[src/rtl/nn_loop_ctrl.sv]
// Loop controller between the phase detector and the DCO: presents each error sample
// (with the previous one) to the NN filter and integrates its output into a saturating control word.
module nn_loop_ctrl #(
  parameter int SETTLE  = 2,
  parameter int CW      = 16,
  parameter int CW_INIT = 32768
) (
  input  logic          clk,
  input  logic          rst,
  input  logic          err_valid,
  input  logic [8:0]    err_in,
  output logic          err_ready,
  input  logic          loop_clr,
  output logic [8:0]    nn_in1,
  output logic [8:0]    nn_in2,
  input  logic [7:0]    nn_out,
  output logic [CW-1:0] ctrl_word,
  output logic          ctrl_valid,
  output logic          sat_pulse
);

  typedef enum logic {ST_IDLE, ST_SETTLE} state_t;

  localparam logic [3:0]    CNT_LOAD = 4'(SETTLE - 1);
  localparam logic [CW-1:0] CW_RST   = CW'(CW_INIT);

  state_t        state_q, state_d;
  logic [3:0]    cnt_q, cnt_d;
  logic [8:0]    nn_in1_q, nn_in1_d;
  logic [8:0]    nn_in2_q, nn_in2_d;
  logic [8:0]    prev_err_q, prev_err_d;
  logic [CW-1:0] ctrl_word_q, ctrl_word_d;
  logic          ctrl_valid_q, ctrl_valid_d;
  logic          sat_pulse_q, sat_pulse_d;

  // Offset-binary nn_out becomes two's complement by inverting its MSB; two guard bits
  // above CW keep both the negative and the overflow side of the sum visible.
  logic signed [CW+1:0] delta_ext;
  logic signed [CW+1:0] sum;

  assign delta_ext = {{(CW-6){~nn_out[7]}}, ~nn_out[7], nn_out[6:0]};
  assign sum       = $signed({2'b00, ctrl_word_q}) + delta_ext;

  // NOTE: every signal written here gets a default first, so no path leaves it unassigned (no latch).
  always_comb begin
    state_d      = state_q;
    cnt_d        = cnt_q;
    nn_in1_d     = nn_in1_q;
    nn_in2_d     = nn_in2_q;
    prev_err_d   = prev_err_q;
    ctrl_word_d  = ctrl_word_q;
    ctrl_valid_d = 1'b0;
    sat_pulse_d  = 1'b0;
    err_ready    = (state_q == ST_IDLE);

    if (loop_clr) begin
      state_d     = ST_IDLE;
      cnt_d       = '0;
      nn_in1_d    = '0;
      nn_in2_d    = '0;
      prev_err_d  = '0;
      ctrl_word_d = CW_RST;
    end else begin
      unique case (state_q)
        ST_IDLE: begin
          if (err_valid) begin
            nn_in1_d = err_in;
            nn_in2_d = prev_err_q;
            cnt_d    = CNT_LOAD;
            state_d  = ST_SETTLE;
          end
        end
        ST_SETTLE: begin
          if (cnt_q != '0) begin
            cnt_d = cnt_q - 4'd1;
          end else begin
            if (sum[CW+1]) begin
              ctrl_word_d = '0;
              sat_pulse_d = 1'b1;
            end else if (sum[CW]) begin
              ctrl_word_d = '1;
              sat_pulse_d = 1'b1;
            end else begin
              ctrl_word_d = sum[CW-1:0];
            end
            ctrl_valid_d = 1'b1;
            prev_err_d   = nn_in1_q;
            state_d      = ST_IDLE;
          end
        end
        default: state_d = ST_IDLE;
      endcase
    end
  end

  // NOTE: state updates use non-blocking assignments so every flop samples pre-edge values.
  always_ff @(posedge clk or posedge rst) begin
    if (rst) begin
      state_q      <= ST_IDLE;
      cnt_q        <= '0;
      nn_in1_q     <= '0;
      nn_in2_q     <= '0;
      prev_err_q   <= '0;
      ctrl_word_q  <= CW_RST;
      ctrl_valid_q <= 1'b0;
      sat_pulse_q  <= 1'b0;
    end else begin
      state_q      <= state_d;
      cnt_q        <= cnt_d;
      nn_in1_q     <= nn_in1_d;
      nn_in2_q     <= nn_in2_d;
      prev_err_q   <= prev_err_d;
      ctrl_word_q  <= ctrl_word_d;
      ctrl_valid_q <= ctrl_valid_d;
      sat_pulse_q  <= sat_pulse_d;
    end
  end

  assign nn_in1     = nn_in1_q;
  assign nn_in2     = nn_in2_q;
  assign ctrl_word  = ctrl_word_q;
  assign ctrl_valid = ctrl_valid_q;
  assign sat_pulse  = sat_pulse_q;

endmodule

[config.mk]
export PLATFORM = ihp-sg13g2
export DESIGN_NAME = nn_loop_ctrl
export DESIGN_NICKNAME = d
export VERILOG_FILES = /design/src/rtl/nn_loop_ctrl.sv
export SDC_FILE = /design/constraint.sdc
export NUM_CORES = 1
export LEC_CHECK = 0
export BUFFER_PORTS_ARGS = -buffer_cell sg13g2_buf_2
export CORE_MARGIN = 24
export CORE_UTILIZATION = 50
export DETAILED_ROUTE_END_ITERATION = 12
export GPL_TIMING_DRIVEN = 0
export HOLD_SLACK_MARGIN = 0.1
export PLACE_DENSITY = 0.74
export SLEW_MARGIN = 30
export SYNTH_ARGS = -nofsm -noshare
export SYNTH_HDL_FRONTEND = slang
export SYNTH_SLANG_ARGS = --single-unit
[constraint.sdc]
create_clock -name clk -period 4.59 [get_ports clk]
set_clock_uncertainty 0.05 [all_clocks]
set_input_delay 1.377 -clock clk [delete_from_list [all_inputs] [get_ports clk]]
set_output_delay 1.377 -clock clk [all_outputs]
set_load 0.02 [all_outputs]
==> summary.txt, run 1 <==
Outcome
  – Outcome: complete, no violations

STA
  – RSZ-0062 raised after global routing: no
  – Final setup fails: 0
  – F_max: 0.358 GHz
  – Slew margin rel.: 86.8%
  – Tightest Pin Transition: 331 ps
  – Tcrit/Tclk final: 60.9%
  – Fin Setup TNS: 0 ps
  – Max-fanout violation count: 0
  – Fin. Hold Viols: 0
  – Max Slew Vio Count: 0
  – Period minus WS final: 2790 ps
  – Worst hold slack: 248 ps

Synthesis
  – Synth area leaders: dfrbpq_1 47%, nand2_1 9.9%, a21oi_1 8.3%
  – Area leader, netlist: dfrbpq_1
  – Flops & latches, synth: 50
  – Synthesized Nets: 379
  – Synth cell count leaders: 72 x nand2_1, 50 x dfrbpq_1, 48 x a21oi_1
  – Yosys top cell area share: 46.6%
  – Syn avg cell area: 14.7 um2
  – Unique masters post-synth: 34
  – Area of the mapped netlist: 5250 um2
  – Sequential area share after synthesis: 46.6%
  – Synth Instances: 358
  – Main flop type after synthesis: dfrbpq_1
  – Most common cell in the netlist: nand2_1
  – YS warnings: 1

CTS
  – Inserted Clock Buffers: 9
  – CTS tree: built
  – Maximum buffer depth of the clock tree: 2
  – Clk root buf: buf_4
  – Post-CTS Hold Buffers: 0
  – Post-CTS setup buffers: 0
  – Clk Latency, worst-skew pair: 240 ps
  – Reg clk slew, reported paths: 50 ps
  – Post-CTS sizing: 0
  – CTS sink cnt: 50
  – CTS H-Tree Depth: 3

Final layout
  – Share of layout cells above drive strength 1: 16.9%
  – Synth-to-layout area growth: 16.3%
  – Layout Nets: 472
  – Diode count: 0
  – Util after Layout: 60.8%

Setup path
  – CP endpoint kind: register
  – Cell at the slowest stage of the critical path: o21ai_1
  – Cells along the critical path: buf_2 > inv_1 > o21ai_1 > nand2_1 > a221oi_1 > buf_4 > buf_8 > buf_1 > nor2b_1 > o21ai_1 > o21ai_1
  – Max FO, Critical Path: 8
  – Worst EP required: 4650 ps
  – Buf/Inv on CP: 5
  – Slowest cell delay on critical path: 250 ps
  – Crit path top cell by count: o21ai_1
  – Worst EP arrival: 2860 ps
  – Top delay family on crit path: buffers and inverters
  – Crit path launch type: primary input
  – CP Class: primary input to register

Power and ir drop
  – Sequential share of power: 64.2%
  – Comb power frac: 17.9%
  – Worst IR Drop VDD: 1.86 mV
  – Total power: 990 uW
  – Share of power burned in the clock network: 17.9%
  – NetSw: 228 uW
  – Sw Share: 23.0%
  – Leak pwr: 271 nW
  – Cell internal pwr: 763 uW
  – PD cells: 162 nW/um2

Routing
  – Routed length per instance: 25.3 um
  – Vias per cell: 6.17
  – Initial DRC count: 259
  – Routed Antenna Nets: 0
  – Vias: 2808
  – DRT Pass-1 Iters: 4
  – DRC: 0
  – Total wire length: 11500 um

Floorplan
  – Starting Density: 52.3%
  – Die Y: 150 um
  – Die Wd: 150 um
  – Row count: 26
  – Tapcells inserted: 0
  – Die area: 22600 um2
  – Core area: 10000 um2
  – Boundary Pins: 58

GRT
  – Largest net degree at the start of global routing: 9
  – GRT Util Overall: 7.09%
  – First-pass GRT wire length: 18000 um
  – Number of global-route vias before repair: 2804
  – Initial antenna violation count: 0
  – Overflow left after global routing: 0

Placement
  – Placer Congestion: 0.489
  – PortBufs: 55
  – Post-DP HPWL: 9220 um

Job
  – Max cap viols: 0

Min path
  – Hold WC Path Type: register to register
metrics by stage:
step,cell area (um2),std cells,setup WS [ps]
2_1_floorplan,5250,358,2020
4_1_cts,6110,455,1830
3_3_place_gp,5750,413,1660
5_1_grt,6110,455,1700
3_5_place_dp,5950,440,1570
6_report,6110,455,1800
metal layers:
layer	GRT usage (%)	up-vias	wire length [um]
Metal2	18.0	1242	5900
Metal3	11.1	89	5060
Metal1	-	1477	-
Metal4	0	0	540
Metal5	0	-	0
placed cells by master, fill, tap and decap left out, types with 11 or more instances in the layout:
master	Yosys	routed
a21oi_1	48	48
buf_1	11	38
buf_2	3	58
buf_4	2	11
dfrbpq_1	50	50
inv_1	19	25
nand2_1	72	72
nand3_1	11	11
nor2_1	25	25
nor3_1	12	12
o21ai_1	31	31
flip-flops by register name, indices dropped and copies added, names as in the netlist:
register    flops
sat_pulse       1
nn_in1          9
state_q         1
prev_err_q      9
ctrl_word      16
cnt_q           4
ctrl_valid      1
nn_in2          9
worst reg2reg max path: stages (launching register included):
cell      delay (ps)
dfrbpq_1         190
buf_4             80
buf_1            130
or4_1            240
or2_1            110
buf_1            130
nor3_1           130
a221oi_1         100
buf_4            110
buf_8             80
buf_1            140
a22oi_1          140
nand3b_1         110
cells by family after synthesis:
logic type	after synthesis	share of synthesized area, %
compound gates	103	19.4
xor+xnor	8	2.21
buf+inv	38	5.91
mux	1	0.345
simple gates	158	25.5
flops	50	46.6
power by group through the flow:
stage / logic [mW] / clock network (mW) / registers [mW]
6_report: 0.177 / 0.177 / 0.636
5_1_grt: 0.198 / 0.200 / 0.638
4_1_cts: 0.177 / 0.180 / 0.636
3_5_place_dp: 0.176 / 0 / 0.645
3_3_place_gp: 0.164 / 0 / 0.647
2_1_floorplan: 0.106 / 0 / 0.653
final timing paths:
path / start / endpoint / slack, ps / depth (start not counted)
max: nn_out[3] / ctrl_word[0] / 1800 / 11
min: nn_in2[2] / nn_in2[2] / 250 / 2
max reg2reg: ctrl_word[7] / ctrl_word[5] / 2720 / 12
min reg2reg: nn_in2[2] / nn_in2[2] / 250 / 2
max in group asynchronous: rst / cnt_q[1] / 2630 / 4
min in group asynchronous: rst / ctrl_word[5] / 1470 / 3
final cells by class:
class                      count  area, um2
buffer                        19        207
clock buffer                   9        131
timing repair buffer          82        695
inverter                      19        103
fill                         565       3940
clock inverter                 6       32.7
multi-input combinational    270       2490
sequential                    50       2450
(Power assumes the default switching activity.)
==> run 2, diff against run 1 <==
Settings changed: ABC_AREA from default to 1, PLACE_DENSITY 0.74 to 0.75.
Clock period 4.59 ns to 2.66 ns, I/O delays scaled along.
==> run 2 against run 1 <==
  * Via count down 14%
  * Clock-buffer cell count stayed put
  * Global-route usage shrank 0.84 points
  * Die area down 5.6%
  * Clock power grew 69%
  * Largest cell class is now registers
  * Critical endpoint is now ctrl_word[13]
==> summary.txt, run 2 <==
Synthesis
  – Syn avg cell area: 14.6 um2 (was 14.7 um2)
  – YS warnings: 1 (unchanged)
  – Yosys top cell area share: 50.8% (was 46.6%)
  – Synth Instances: 330 (was 358)
  – Synthesized Nets: 351 (was 379)
  – Synth cell count leaders: 72 x nand2_1, 58 x o21ai_1, 55 x inv_1 (was 72 x nand2_1, 50 x dfrbpq_1, 48 x a21oi_1)
  – Synth area leaders: dfrbpq_1 51%, o21ai_1 11%, nand2_1 11% (was dfrbpq_1 47%, nand2_1 9.9%, a21oi_1 8.3%)
  – Area of the mapped netlist: 4820 um2 (was 5250 um2)
  – Sequential area share after synthesis: 50.8% (was 46.6%)
  – Area leader, netlist: dfrbpq_1 (unchanged)
  – Most common cell in the netlist: nand2_1 (unchanged)
  – Unique masters post-synth: 20 (was 34)
  – Flops & latches, synth: 50 (unchanged)
  – Main flop type after synthesis: dfrbpq_1 (unchanged)

Setup path
  – Worst EP arrival: 2580 ps (was 2860 ps)
  – R2R Setup Slk: 500 ps (was 2720 ps)
  – Crit path top cell by count: nand2_2 (was o21ai_1)
  – Crit path launch type: primary input (unchanged)
  – CP Class: primary input to register (unchanged)
  – Max FO, Critical Path: 3 (was 8)
  – Worst EP required: 2710 ps (was 4650 ps)
  – Slowest cell delay on critical path: 170 ps (was 250 ps)
  – CP endpoint kind: register (unchanged)
  – Cell at the slowest stage of the critical path: o21ai_1 (unchanged)

Final layout
  – Design Area, Final: 5860 um2 (was 6110 um2)
  – Fillers: 487 (was 565)
  – Most frequent cells in the layout: 71 x nand2_1, 61 x inv_1, 58 x o21ai_1 (was 72 x nand2_1, 58 x buf_2, 50 x dfrbpq_1)
  – Layout Nets: 462 (was 472)
  – Largest register FFs: 16 (unchanged)
  – Diode count: 0 (unchanged)
  – Most common cell after layout, fill and taps aside: nand2_1 (unchanged)
  – Multi-input logic area: 1940 um2 (was 2490 um2)
  – Register area: 2450 um2 (unchanged)
  – Share of layout cells above drive strength 1: 20.4% (was 16.9%)
  – Synth-to-layout area growth: 21.5% (was 16.3%)

Power and ir drop
  – Cell internal pwr: 1.39 mW (was 763 uW)
  – Comb power frac: 20.9% (was 17.9%)
  – Sequential share of power: 62.7% (was 64.2%)
  – NetSw: 429 uW (was 228 uW)
  – Leak pwr: 245 nW (was 271 nW)
  – Sw Share: 23.6% (was 23.0%)
  – Worst IR Drop VDD: 3.15 mV (was 1.86 mV)
  – Share of power burned in the clock network: 16.5% (was 17.9%)
  – Total power: 1.82 mW (was 990 uW)
  – PD cells: 311 nW/um2 (was 162 nW/um2)

CTS
  – Inserted Clock Buffers: 9 (unchanged)
  – CTS tree: built (unchanged)
  – Maximum buffer depth of the clock tree: 2 (unchanged)
  – CTS H-Tree Depth: 3 (unchanged)
  – Clk Latency, worst-skew pair: 240 ps (about the same)
  – Post-CTS Hold Buffers: 0 (unchanged)
  – Clk root buf: buf_4 (unchanged)
  – Reg clk slew, reported paths: 50 ps (about the same)
  – CTS sink cnt: 50 (unchanged)

Routing
  – Total wire length: 9960 um (was 11500 um)
  – DRT Pass-1 Iters: 4 (unchanged)
  – DRC: 0 (unchanged)
  – Vias: 2414 (was 2808)
  – Routed length per instance: 22.4 um (was 25.3 um)
  – Vias per cell: 5.42 (was 6.17)
  – Routed Antenna Nets: 0 (unchanged)
  – Initial DRC count: 204 (was 259)

STA
  – Max Slew Vio Count: 0 (unchanged)
  – Final setup fails: 0 (unchanged)
  – Max-fanout violation count: 0 (unchanged)
  – F_max: 0.394 GHz
  – Tcrit/Tclk final: 95.3%
  – Period minus WS final: 2540 ps
  – Tightest Pin Transition: 234 ps (was 331 ps)
  – Fin. Hold Viols: 0 (unchanged)
  – Slew margin rel.: 90.7% (was 86.8%)

Floorplan
  – Starting Density: 52.1% (was 52.3%)
  – Die Y: 146 um (was 150 um)
  – Core area: 9250 um2 (was 10000 um2)
  – Die area: 21400 um2 (was 22600 um2)
  – Die Wd: 146 um (was 150 um)
  – Row count: 25 (was 26)
  – Boundary Pins: 58 (unchanged)
  – Tapcells inserted: 0 (unchanged)

GRT
  – Overflow left after global routing: 0 (unchanged)
  – Number of global-route vias before repair: 2380 (was 2804)
  – Initial antenna violation count: 0 (unchanged)
  – GRT Util Overall: 6.25% (was 7.09%)
  – First-pass GRT wire length: 15100 um (was 18000 um)
  – Largest net degree at the start of global routing: 9 (unchanged)

Min path
  – Hold WC Path Type: register to register (unchanged)

Outcome
  – Outcome: complete, no violations (unchanged)

Placement
  – Post-DP HPWL: 7570 um (was 9220 um)
  – Area after DPL: 5480 um2 (was 5950 um2)
  – PortBufs: 56 (was 55)
  – Placer Congestion: 0.521 (was 0.489)

Job
  – Max cap viols: 0 (unchanged)
## run 2: cell count changes after synthesis, moves of 8 or more
| cell | previous run | this run |
|---|---|---|
| o21ai_1 | 31 | 58 |
| a21oi_1 | 48 | 6 |
| inv_1 | 19 | 55 |
| xnor2_1 | 3 | 12 |
| nor3_1 | 12 | 1 |
| nand2_2 | 0 | 15 |
| a22oi_1 | 9 | 1 |
## run 2: layout make-up
cell class / instances / share of cell area (%)
Sequential cell: 50 / 41.8
Multi-Input combinational cell: 215 / 33.0
Timing Repair Buffer: 100 / 14.8
Inverter: 55 / 5.11
Buffer: 10 / 2.48
Clock buffer: 9 / 2.23
Clock inverter: 6 / 0.557
## run 2: per-layer routing
metal / track usage (%) / wire (um)
Metal2: 16.1 / 5610
Metal3: 9.50 / 4080
Metal4: 0.128 / 271
Metal5: 0 / 0
## run 2: timing repair
| action | in CTS | in global routing |
|---|---|---|
| endpoints found under the setup margin | 7 | 11 |
| setup buffers | 2 | 22 |
| pin swaps | 2 | 4 |
| cloned | 0 | 0 |
| resized for setup | 0 | 7 |
## run 2: cells by family after synthesis
logic type      Yosys count  synth area share, %
xor+xnor                 20                 6.02
compound gates           65                 12.3
flops                    50                 50.8
buf+inv                  65                 9.22
simple gates            130                 21.7
## run 2: power by group through the flow
stage               combinational [mW]  clock, mW  sequential [mW]
CTS                              0.351      0.306             1.14
floorplan                        0.213          0             1.17
global placement                 0.325          0             1.15
detailed placement               0.346          0             1.16
finish                           0.380      0.300             1.14
global route                     0.424      0.334             1.15
## run 2: per-stage QoR
| step | utilization [%] | worst slack, ps | hold slack, ps | TNS [ps] | std cells |
|---|---|---|---|---|---|
| after global placement | 57.6 | 7.41 | 214 | 0 | 386 |
| after detailed placement | 59.2 | -266 | 220 | -2600 | 406 |
| after CTS | 61.1 | 5.49 | 234 | 0 | 423 |
| final | 63.3 | 124 | 232 | 0 | 445 |
| after floorplan | - | 273 | 199 | 0 | 330 |
| after global routing | 63.3 | -50.8 | 257 | -125 | 445 |
## run 2: worst paths after layout
| check | cells after the start | from | endpoint |
|---|---|---|---|
| setup / recovery | 27 | nn_out[1] | ctrl_word[13] |
| max in group asynchronous | 5 | rst | nn_in1[5] |
| hold / removal | 2 | cnt_q[3] | cnt_q[3] |
| min in group asynchronous | 3 | rst | ctrl_word[4] |
| hold reg to reg | 2 | cnt_q[3] | cnt_q[3] |
| setup reg to reg | 26 | ctrl_word[0] | ctrl_word[13] |
## run 2: worst max-delay path: cells and delay by family
family	cells	cell delay, ps
buf+inv	5	440
simple gates	19	1000
compound gates	3	350
